--- config.mk ---
export PLATFORM = ihp-sg13g2
export DESIGN_NAME = imem_fetch_unit
export DESIGN_NICKNAME = d
export VERILOG_FILES = /design/src/rtl/mips_pkg.sv /design/src/rtl/imem_fetch_unit_bank.sv /design/src/rtl/imem_fetch_unit.sv
export SDC_FILE = /design/constraint.sdc
export NUM_CORES = 1
export LEC_CHECK = 0
export ABC_CLOCK_PERIOD_IN_PS = 1400
export BUFFER_PORTS_ARGS = -buffer_cell sg13g2_buf_4
export CAP_MARGIN = 20
export CORE_UTILIZATION = 35
export CTS_CLUSTER_SIZE = 5
export DETAILED_ROUTE_END_ITERATION = 7
export GPL_TIMING_DRIVEN = 0
export MAX_ROUTING_LAYER = Metal4
export SLEW_MARGIN = 20
export SYNTH_ARGS = -nofsm -noshare
export SYNTH_HDL_FRONTEND = slang
export SYNTH_SLANG_ARGS = --single-unit
--- constraint.sdc ---
create_clock -name clk -period 1.4 [get_ports clk]
set_input_delay 0.14 -clock clk [delete_from_list [all_inputs] [get_ports clk]]
set_output_delay 0.14 -clock clk [all_outputs]
set_load 0.005 [all_outputs]
--- src/rtl/mips_pkg.sv ---
// Shared MIPS-subset definitions: opcode/funct constants, NOP word,
// fetch-unit FSM states and instruction encoding helpers.
package mips_pkg;

    localparam logic [5:0] OP_RTYPE = 6'b000000;
    localparam logic [5:0] OP_LW    = 6'b000001;
    localparam logic [5:0] OP_SW    = 6'b000010;
    localparam logic [5:0] OP_BEQ   = 6'b000011;
    localparam logic [5:0] OP_J     = 6'b000100;
    localparam logic [5:0] OP_ADDI  = 6'b001000;
    localparam logic [5:0] OP_SUBI  = 6'b001001;

    localparam logic [5:0] FU_AND = 6'b000000;
    localparam logic [5:0] FU_OR  = 6'b000001;
    localparam logic [5:0] FU_ADD = 6'b000010;
    localparam logic [5:0] FU_SUB = 6'b000110;
    localparam logic [5:0] FU_SLT = 6'b000111;
    localparam logic [5:0] FU_NOR = 6'b001100;

    localparam logic [31:0] NOP_WORD = 32'h0;

    typedef enum logic [1:0] {
        S_EMPTY = 2'd0,
        S_LOAD  = 2'd1,
        S_RUN   = 2'd2
    } fetch_state_t;

    function automatic logic [31:0] enc_r(input logic [4:0] rs, input logic [4:0] rt,
                                          input logic [4:0] rd, input logic [5:0] funct);
        return {OP_RTYPE, rs, rt, rd, 5'd0, funct};
    endfunction

    function automatic logic [31:0] enc_i(input logic [5:0] op, input logic [4:0] rs,
                                          input logic [4:0] rt, input logic [15:0] imm);
        return {op, rs, rt, imm};
    endfunction

    function automatic logic [31:0] enc_j(input logic [5:0] op, input logic [25:0] target);
        return {op, target};
    endfunction

endpackage

--- src/rtl/imem_fetch_unit_bank.sv ---
// Instruction storage: one synchronous write port, one registered read port.
// The array itself is never reset; the read register holds when not enabled.
module imem_bank #(
    parameter  int DATA_W = 32,
    parameter  int DEPTH  = 32,
    localparam int IDX_W  = $clog2(DEPTH)
) (
    input  logic              clk,
    input  logic              we,
    input  logic [IDX_W-1:0]  waddr,
    input  logic [DATA_W-1:0] wdata,
    input  logic              re,
    input  logic [IDX_W-1:0]  raddr,
    output logic [DATA_W-1:0] rdata
);

    logic [DATA_W-1:0] mem [DEPTH];

    always_ff @(posedge clk) begin
        if (we) begin
            mem[waddr] <= wdata;
        end
        if (re) begin
            rdata <= mem[raddr];
        end
    end

endmodule

--- src/rtl/imem_fetch_unit.sv ---
// Loadable instruction memory: streams a program in over the load port, then
// serves 1-cycle-latency fetches with alignment and loaded-length checking.
module imem_fetch_unit
    import mips_pkg::*;
#(
    parameter  int DATA_W = 32,
    parameter  int ADDR_W = 32,
    parameter  int DEPTH  = 32,
    localparam int IDX_W  = $clog2(DEPTH)
) (
    input  logic              clk,
    input  logic              rst,
    input  logic              load_start,
    input  logic              load_valid,
    input  logic [DATA_W-1:0] load_data,
    input  logic              load_last,
    output logic              load_done,
    output logic              load_ovf,
    input  logic              fetch_req,
    input  logic [ADDR_W-1:0] fetch_addr,
    output logic              fetch_ready,
    output logic              ins_valid,
    output logic [DATA_W-1:0] ins,
    output logic              fetch_fault,
    output logic [IDX_W:0]    prog_len
);

    localparam logic [IDX_W:0] DEPTH_CNT = (IDX_W + 1)'(DEPTH);
    localparam logic [IDX_W:0] CNT_ONE   = (IDX_W + 1)'(1);

    fetch_state_t      state, state_next;
    logic [IDX_W:0]    wr_idx;
    logic              wr_full;
    logic              take_word;
    logic              load_end;
    logic              accept;
    logic              misaligned;
    logic              beyond;
    logic              fault;
    logic [ADDR_W-1:0] word_addr;
    logic              use_nop;
    logic [DATA_W-1:0] bank_rdata;

    assign wr_full    = (wr_idx == DEPTH_CNT);
    assign take_word  = (state == S_LOAD) && load_valid && !load_start;
    assign load_end   = take_word && load_last;
    assign accept     = fetch_req && fetch_ready;
    assign word_addr  = fetch_addr >> 2;
    assign misaligned = |fetch_addr[1:0];
    // Full word address is compared so out-of-range addresses never alias.
    assign beyond     = (word_addr >= ADDR_W'(prog_len));
    assign fault      = misaligned || beyond;

    always_ff @(posedge clk or posedge rst) begin
        if (rst) begin
            state <= S_EMPTY;
        end else begin
            state <= state_next;
        end
    end

    always_comb begin
        state_next = state;
        case (state)
            S_EMPTY: if (load_start) state_next = S_LOAD;
            S_LOAD:  if (load_end)   state_next = S_RUN;
            S_RUN:   if (load_start) state_next = S_LOAD;
            default:                 state_next = S_EMPTY;
        endcase
    end

    always_comb begin
        fetch_ready = (state == S_RUN) && !load_start;
    end

    always_ff @(posedge clk or posedge rst) begin
        if (rst) begin
            wr_idx    <= '0;
            prog_len  <= '0;
            load_ovf  <= 1'b0;
            load_done <= 1'b0;
        end else begin
            load_done <= load_end;
            if (load_start) begin
                wr_idx   <= '0;
                load_ovf <= 1'b0;
            end else if (take_word) begin
                if (wr_full) begin
                    load_ovf <= 1'b1;
                end else begin
                    wr_idx <= wr_idx + CNT_ONE;
                end
                if (load_last) begin
                    prog_len <= wr_full ? DEPTH_CNT : wr_idx + CNT_ONE;
                end
            end
        end
    end

    always_ff @(posedge clk or posedge rst) begin
        if (rst) begin
            ins_valid   <= 1'b0;
            fetch_fault <= 1'b0;
            use_nop     <= 1'b1;
        end else begin
            ins_valid <= accept;
            if (accept) begin
                fetch_fault <= fault;
                use_nop     <= fault;
            end
        end
    end

    // The bank read register has no reset, so a flag selects NOP until a good fetch lands.
    always_comb begin
        ins = use_nop ? DATA_W'(NOP_WORD) : bank_rdata;
    end

    imem_bank #(
        .DATA_W (DATA_W),
        .DEPTH  (DEPTH)
    ) u_bank (
        .clk   (clk),
        .we    (take_word && !wr_full),
        .waddr (wr_idx[IDX_W-1:0]),
        .wdata (load_data),
        .re    (accept && !fault),
        .raddr (fetch_addr[IDX_W+1:2]),
        .rdata (bank_rdata)
    );

endmodule

# Yosys cells after proc, flatten, opt, wreduce, memory -nomap -nowiden
# Memory sizes are Yosys's and may differ from the RTL's. A register that Yosys moved wholly into a read port is not among the register bits.
# Index checks and enable logic that the tools add are counted.
# totals
reg_bits,19
ramBits,1024
input_bits,70
out_inout_bits,43
wordCells,51
mem_count,1
# mem_list
memory,words,word_bits,rd,rd_ports_with_merged_regs,write_ports,line_no,source
u_bank.mem,32,32,1,1,1,imem_fetch_unit_bank.sv:17,logic [DATA_W-1:0] mem [DEPTH];
# op_classes
n_addsub,1
n_lt_le_gt_ge,1
eq_ne,6
mux,13
bitwise,1
n_reduce_logical,20
# op_table
operator,n
$mux W32,1
$ge A30 B6 Y1,1
$mux W6,4
$logic_and A1 B1 Y1,7
$add A6 B1 Y6 const B,1
$eq A6 B6 Y1 const B,1
$reduce_and A2 Y1,3
$mux W1,5
$mux W2,2
$ne A2 B2 Y1 const B,2
$pmux W2 S2,1
$reduce_bool A2 Y1,2
$reduce_or A2 Y1,2
$logic_not A1 Y1,3
$reduce_and A3 Y1,1
$eq A2 B1 Y1 const B,1
$eq A2 B2 Y1 const B,1
$logic_not A2 Y1,1
$ne A2 B1 Y1 const B,1
$logic_or A1 B1 Y1,1
$not A1 Y1,1

# Longest topological paths before layout
# Gate-level depths: netlist of run 1.
# logic_depth
depth_word,6
mapped_depth,10
ltp_nobuf,6

# Modules after synthesis
# From an unflattened synthesis of run 1, not the netlist that was laid out.
# unflattened
hier_cells,3249
area_unflattened_um2,92449.0
# modules_own_cells
mod,instances,cells_per_inst,area_per_inst_um2,seq_area_each_um2
imem_bank,1,3099,90219.1,51732.2
imem_fetch_unit,1,150,2229.9,930.8

# Worst setup path after synthesis of run 1
# OpenSTA, ideal clock, no wires.
# synth_path
path_kind,register to register
start,reg state[1]
end,mem u_bank.mem[28][1]
setup_time_ps,118
t_arrival_ps,1206
required_time_ps,1282
slack_ps,76
stages_incl_launch_ff,10
n_path_buf,4
period_less_slack_ps,1324
cell_sequence,dfrbpq_1 nand2b_2 or3_1 buf_8 nor4_2 buf_8 nand4_1 buf_4 buf_16 mux2_1
# synth_via
elab_chain_cells,6
# synth_lines
element,line_no,source
from (decl),imem_fetch_unit.sv:31,"fetch_state_t state, state_next;"
from (signal assigned),imem_fetch_unit.sv:58,state <= state_next;
$eq A2 B1 Y1,imem_fetch_unit.sv:45,assign take_word = (state == S_LOAD) && load_valid && !load_start;
$logic_and A1 B1 Y1 (2 in a row),imem_fetch_unit.sv:45,
$logic_and A1 B1 Y1,imem_fetch_unit.sv:124,".we (take_word && !wr_full),"
$mux W1,imem_fetch_unit_bank.sv:20,if (we) begin
$mux W1 (implied by the code),imem_fetch_unit_bank.sv:21,mem[waddr] <= wdata;
to (decl),imem_fetch_unit_bank.sv:17,
# No other way between the ends.

# Final worst setup path of run 1
# layout_path
start,reg state[1]
end,mem u_bank.mem[3][11]
# The elaborated chain is that of the path after synthesis.

==> flow_summary.toml, run 1 <==
[die]
die_w_um = 545
fp.dieArea_um2 = 297000
row_count = 134
die_h_um = 545
ios = 113
start_util = 0.353
core_um2 = 258000
tap_cells = 0

[clock_tree]
clk_root_buffer_cell = "buf_16"
htree_levels = 5
cts_max_path_buffers = 4
cts_buffers = 264
clkSlewWorstSetupHoldPaths_ns = 0.02
insertion_delay_ns = 0.44
cts_tree = "built"
cts.sinks = 1075

[routing]
wirelength_mm = 265
wl_per_cell_um = 51.2
viasPerCell = 6.55
wl_metal3_mm = 121
vias = 33900
first_iter_violations = 2352
dr.pass1.iters = 5
route.metal4.wl_mm = 12.3
antenna_left = 0
drt-metal2-wl_mm = 132
drc = 0

[synth]
synth-seq-cells = 1075
yosysMostFrequentCell = "mux2_1"
synth_flop_cell = "dfrbpq_1"
syn_avg_cell_area_um2 = 28.3
yosys.area.top_type = "dfrbpq_1"
ys_seq_area_frac = 0.578
synth_common_cells = "mux2_1, dfrbpq_1, mux4_1, buf_1, buf_4"
syn-cell-area_um2 = 91200
synth_cell_type_count = 38
syn_inst = 3224
yosysWarnings = 1
synth_top_area_share = 0.578
synth_top_cells_by_area = "dfrbpq_1, mux2_1, mux4_1"

[status]
failed_checks = "fanout limit, setup timing"
outcome = "finished with violations"

[sta]
drv_fanout = 1
finalCritPeriodShare = 1.17
relSlewSlack = 0.805
max_freq_ghz = 0.608
tightest_slew_ns = 0.490
min_period_ns = 1.64
rsz0062_at_grt = "true"
clock_skew_ns = 0.0126
setup_viol = 959
fin_ws_ns = -0.245
hold_viol_final = 0
slew_violations = 0

[worst_setup_path]
crit_fanout = 7
cpMostUsedCell = "buf_16"
crit_type = "register to register"
cp.required_ns = 1.72
worst_setup_path_end_kind = "register"
slowest_delay_ns = 0.20
worstPathArrival_ns = 1.96
start_kind = "register"
crit_slowest_cell = "or2_2"
crit_chain = "nand2b_2 > or3_1 > buf_8 > or2_2 > nor4_2 > buf_8 > buf_16 > buf_16 > buf_16 > mux2_1"

[pwr]
p_leak_nw = 9540
p_total_w = 0.0902
p_per_area_nw_per_um2 = 707
vdd.ir_drop.worst_v = 0.0209

[grt]
gr-usage-all-layers = 0.150
grt_max_degree = 17
antenna_found_initial = 2
grt_pass1_wl_mm = 345
grt_overflow_total = 0
grt_pass1_vias = 34400

[finish]
fillers = 12900
drive_above_1_share = 0.185
regArea_um2 = 52700
multi_input_area_um2 = 33800
num-nets-final = 5241
n_antenna_cell = 0
area_growth_pct = 40.1

[place]
place_congestion = 0.566
hpwl_mm = 191
dp_slack_ns = -1.61
portBuffers = 74

[flow_run]
max_cap_viol_count = 0

[min_path]
hold_class = "input port to register"
kinds of logic (layout without fill, tap and decap cells):
family          after synthesis  count (layout)  share of synthesized area
buf+inv                     392            1291                     0.0533
compound gates              118             118                     0.0124
xor+xnor                      5               5                   0.000796
mux                        1356            1356                      0.328
simple gates                277             277                     0.0280
flops                      1075            1075                      0.578
other cells                   1            1056                  0.0000796
cell usage in the layout (no fill, tap or decap), drive strengths merged:
master and count:
or4 1, a21oi 10, xor2 2, a221oi 8, or2 71, nand2b 14, xnor2 3, and3 1
mux4 265, nor2b 15, nor2 31, dlygate4sd3 38, mux2 1091, tiehi 1056, dfrbpq 1075, and2 37
a22oi 10, nand3 11, nor3 8, nor4 25, nand4 2, and4 3, o21ai 90, nand3b 5
buf 1240, inv 13, nand2 49, or3 4
area by class of cell:
class                      instances  share of cell area
buffer                           361              0.0559
clock buffer                     273              0.0970
inverter                          13            0.000668
multi-input combinational       1756               0.265
sequential                      1075               0.412
tie                             1056              0.0600
timing repair buffer             644               0.109
path summary, 6_finish.rpt:
kind,from,end,slack (ns),depth (start not counted)
worst max-delay path,state[1],u_bank.mem[3][11],-0.24,10
worst min-delay path,load_valid,wr_idx[5],0.14,6
worst max register to register,state[1],u_bank.mem[3][11],-0.24,10
worst min register to register,u_bank.rdata[19],u_bank.rdata[19],0.31,1
min in group asynchronous,rst,wr_idx[4],0.23,3
max in group asynchronous,rst,prog_len[5],0.72,5
critical path: cells and delay by family, from the launching register on:
family	cells	cell delay (ns)
buffers and inverters	5	0.51
AND/OR/NAND/NOR	4	0.69
flip-flops	1	0.17
multiplexers	1	0.15
through the flow:
step                 util  setup TNS (ns)  std cells  instance area [um^2]  hold slack [ns]
floorplan               -               0       4279                 98800            0.275
global placement    0.387          -52.23       4353                 99900            0.290
detailed placement  0.395         -487.42       4635                102000            0.309
CTS                 0.479          -47.96       5065                124000          0.00296
global route        0.495         -176.71       5178                128000           0.0924
finish              0.495         -117.99       5178                128000            0.141
metal layers:
| layer | track usage | share of wire |
|---|---|---|
| Metal2 | 0.251 | 0.50 |
| Metal3 | 0.186 | 0.46 |
| Metal4 | 0.00497 | 0.046 |
| Metal5 | - | 0 |
state kept, by name, indices dropped and copies added, names as in the netlist:
register,cells
prog_len,6
load_done,1
wr_idx,6
u_bank.mem,1024
state,2
use_nop,1
load_ovf,1
u_bank.rdata,32
ins_valid,1
fetch_fault,1
repair_timing:
item                                    4_1_cts  5_1_grt
pin swaps                                    24       23
endpoints found under the setup margin     1061     1024
hold buffers                                 35        3
setup buffers                               131      131
resized for setup                           786      238
hold endpoints to repair                    108        2
power by group:
group	internal [W]	switching, W	total, W
sequential	0.0440	0.000650	0.0447
combinational	0.00287	0.00255	0.00542
clock	0.0283	0.0119	0.0401
Power figures use the tool's default switching activity.
==> run 2: changes to the inputs <==
--- a/config.mk
+++ b/config.mk
@@ -13,6 +13,7 @@
 export DETAILED_ROUTE_END_ITERATION = 7
 export GPL_TIMING_DRIVEN = 0
 export MAX_ROUTING_LAYER = Metal4
+export REMOVE_ABC_BUFFERS = 1
 export SLEW_MARGIN = 20
 export SYNTH_ARGS = -nofsm -noshare
 export SYNTH_HDL_FRONTEND = slang
==> flow_summary.toml, run 2 (synthesis results as in run 1) <==
[status]
outcome = "finished with violations"
failed_checks = "fanout limit, setup timing"

[clock_tree]
clk_root_buffer_cell = "buf_16"
cts_tree = "built"
clkSlewWorstSetupHoldPaths_ns = 0.03
cts_buffers = 264
insertion_delay_ns = 0.44
cts.sinks = 1075
cts_max_path_buffers = 4
htree_levels = 5

[sta]
rsz0062_at_grt = "true"
slew_violations = 0
max_freq_ghz = 0.610
clock_skew_ns = 0.0211
min_period_ns = 1.64
hold-worst-slack_ns = 0.150
hold_viol_final = 0
relSlewSlack = 0.780
tightest_slew_ns = 0.552
drv_fanout = 1
fin_ws_ns = -0.239
finalCritPeriodShare = 1.17
setup_viol = 1035

[grt]
grt_max_degree = 17
grt_pass1_vias = 33600
grt_overflow_total = 0
grt_pass1_wl_mm = 315
gr-usage-all-layers = 0.133
antenna_found_initial = 1

[routing]
antenna_left = 0
vias = 31900
drc = 0
wl_per_cell_um = 46.4
wirelength_mm = 231
dr.pass1.iters = 5
viasPerCell = 6.41
first_iter_violations = 1925

[die]
tap_cells = 0
die_w_um = 545
fp.dieArea_um2 = 297000
core_um2 = 258000
die_h_um = 545
ios = 113
row_count = 134
start_util = 0.353

[pwr]
power_frac_clock = 0.446
internal_power_w = 0.0750
vdd.ir_drop.worst_v = 0.0128
p_leak_nw = 9740
p_total_w = 0.0893
seq_power_share = 0.500
power_frac_comb = 0.054
p_switching_w = 0.0144
p_per_area_nw_per_um2 = 730
power_switching_share = 0.161

[finish]
area_growth_pct = 34.1
reg.largest.list = "u_bank.mem (1024), u_bank.rdata (32)"
multi_input_area_um2 = 33900
largest_reg_flops = 1024
mostFrequentLayoutCells = "mux2_1, dfrbpq_1, tiehi"
final_common_cell = "mux2_1"
finalNonFillerCells = 4981
num-nets-final = 5043
drive_above_1_share = 0.170
regMostFlops = "u_bank.mem"
regArea_um2 = 52700
fillers = 13300
utilization = 0.474

[worst_setup_path]
worst_setup_path_end_kind = "register"
start_kind = "register"
cp.required_ns = 1.71
crit_fanout = 8
worstPathArrival_ns = 1.95
crit_type = "register to register"

[place]
hpwl_mm = 155
place_congestion = 0.547
portBuffers = 112
dp.cells = 4492
dp_slack_ns = -2.83

[min_path]
hold_class = "input port to register"

[flow_run]
max_cap_viol_count = 0
[run 2: path summary, 6_finish.rpt]
check	startpoint	endpoint	slack, ns	cells past startpoint
worst max-delay path	state[1]	u_bank.mem[28][1]	-0.24	10
worst min-delay path	fetch_addr[6]	u_bank.rdata[12]	0.15	4
worst max register to register	state[1]	u_bank.mem[28][1]	-0.24	10
worst min register to register	u_bank.rdata[8]	u_bank.rdata[8]	0.31	1
max in group asynchronous	rst	prog_len[0]	0.92	4
min in group asynchronous	rst	fetch_fault	0.17	3
[run 2: power groups by stage]
stage	sequential (W)	combinational, W	clock (W)
detailed placement	0.0449	0.00421	0
floorplan	0.0447	0.00265	0
CTS	0.0446	0.00462	0.0398
global placement	0.0449	0.00458	0
finish	0.0447	0.00482	0.0399
global route	0.0448	0.00513	0.0411
[run 2: worst max-delay path, cell delays in order (launching register included)]
cell and delay, ns:
dfrbpq_1 0.17, nand2b_2 0.12, or3_1 0.18, buf_8 0.10, nor4_2 0.13, buf_4 0.16, nand4_1 0.15, buf_8 0.15
buf_8 0.09, buf_16 0.09, mux2_1 0.17
[run 2: repair_timing]
item,CTS,global route
gates resized for setup,885,135
pin swaps,38,13
setup endpoints to repair,1092,1067
endpoints found under the hold margin,123,0
hold buffers,33,0
setup buffers,154,77
[run 2: cell type report]
cell class                 count  share of cell area
antenna                        1           0.0000445
timing repair buffer         807               0.128
multi-input combinational   1756               0.277
inverter                      13            0.000697
clock buffer                 273               0.101
tie                         1056              0.0627
sequential                  1075               0.431
[run 2: through the flow]
step | TNS, ns | cell area, um^2
CTS | -52.54 | 120000
detailed placement | -899.15 | 99200
global placement | -2500.42 | 95700
finish | -113.52 | 122000
floorplan | -606.37 | 94100
global route | -200.00 | 122000
[run 2: routing by layer]
metal / vias to the layer above / wire (um) / GRT usage
Metal1: 15500 / - / -
Metal2: 15600 / 119000 / 0.230
Metal3: 872 / 102000 / 0.159
Metal4: 0 / 10100 / 0.00516
Metal5: - / 0 / -
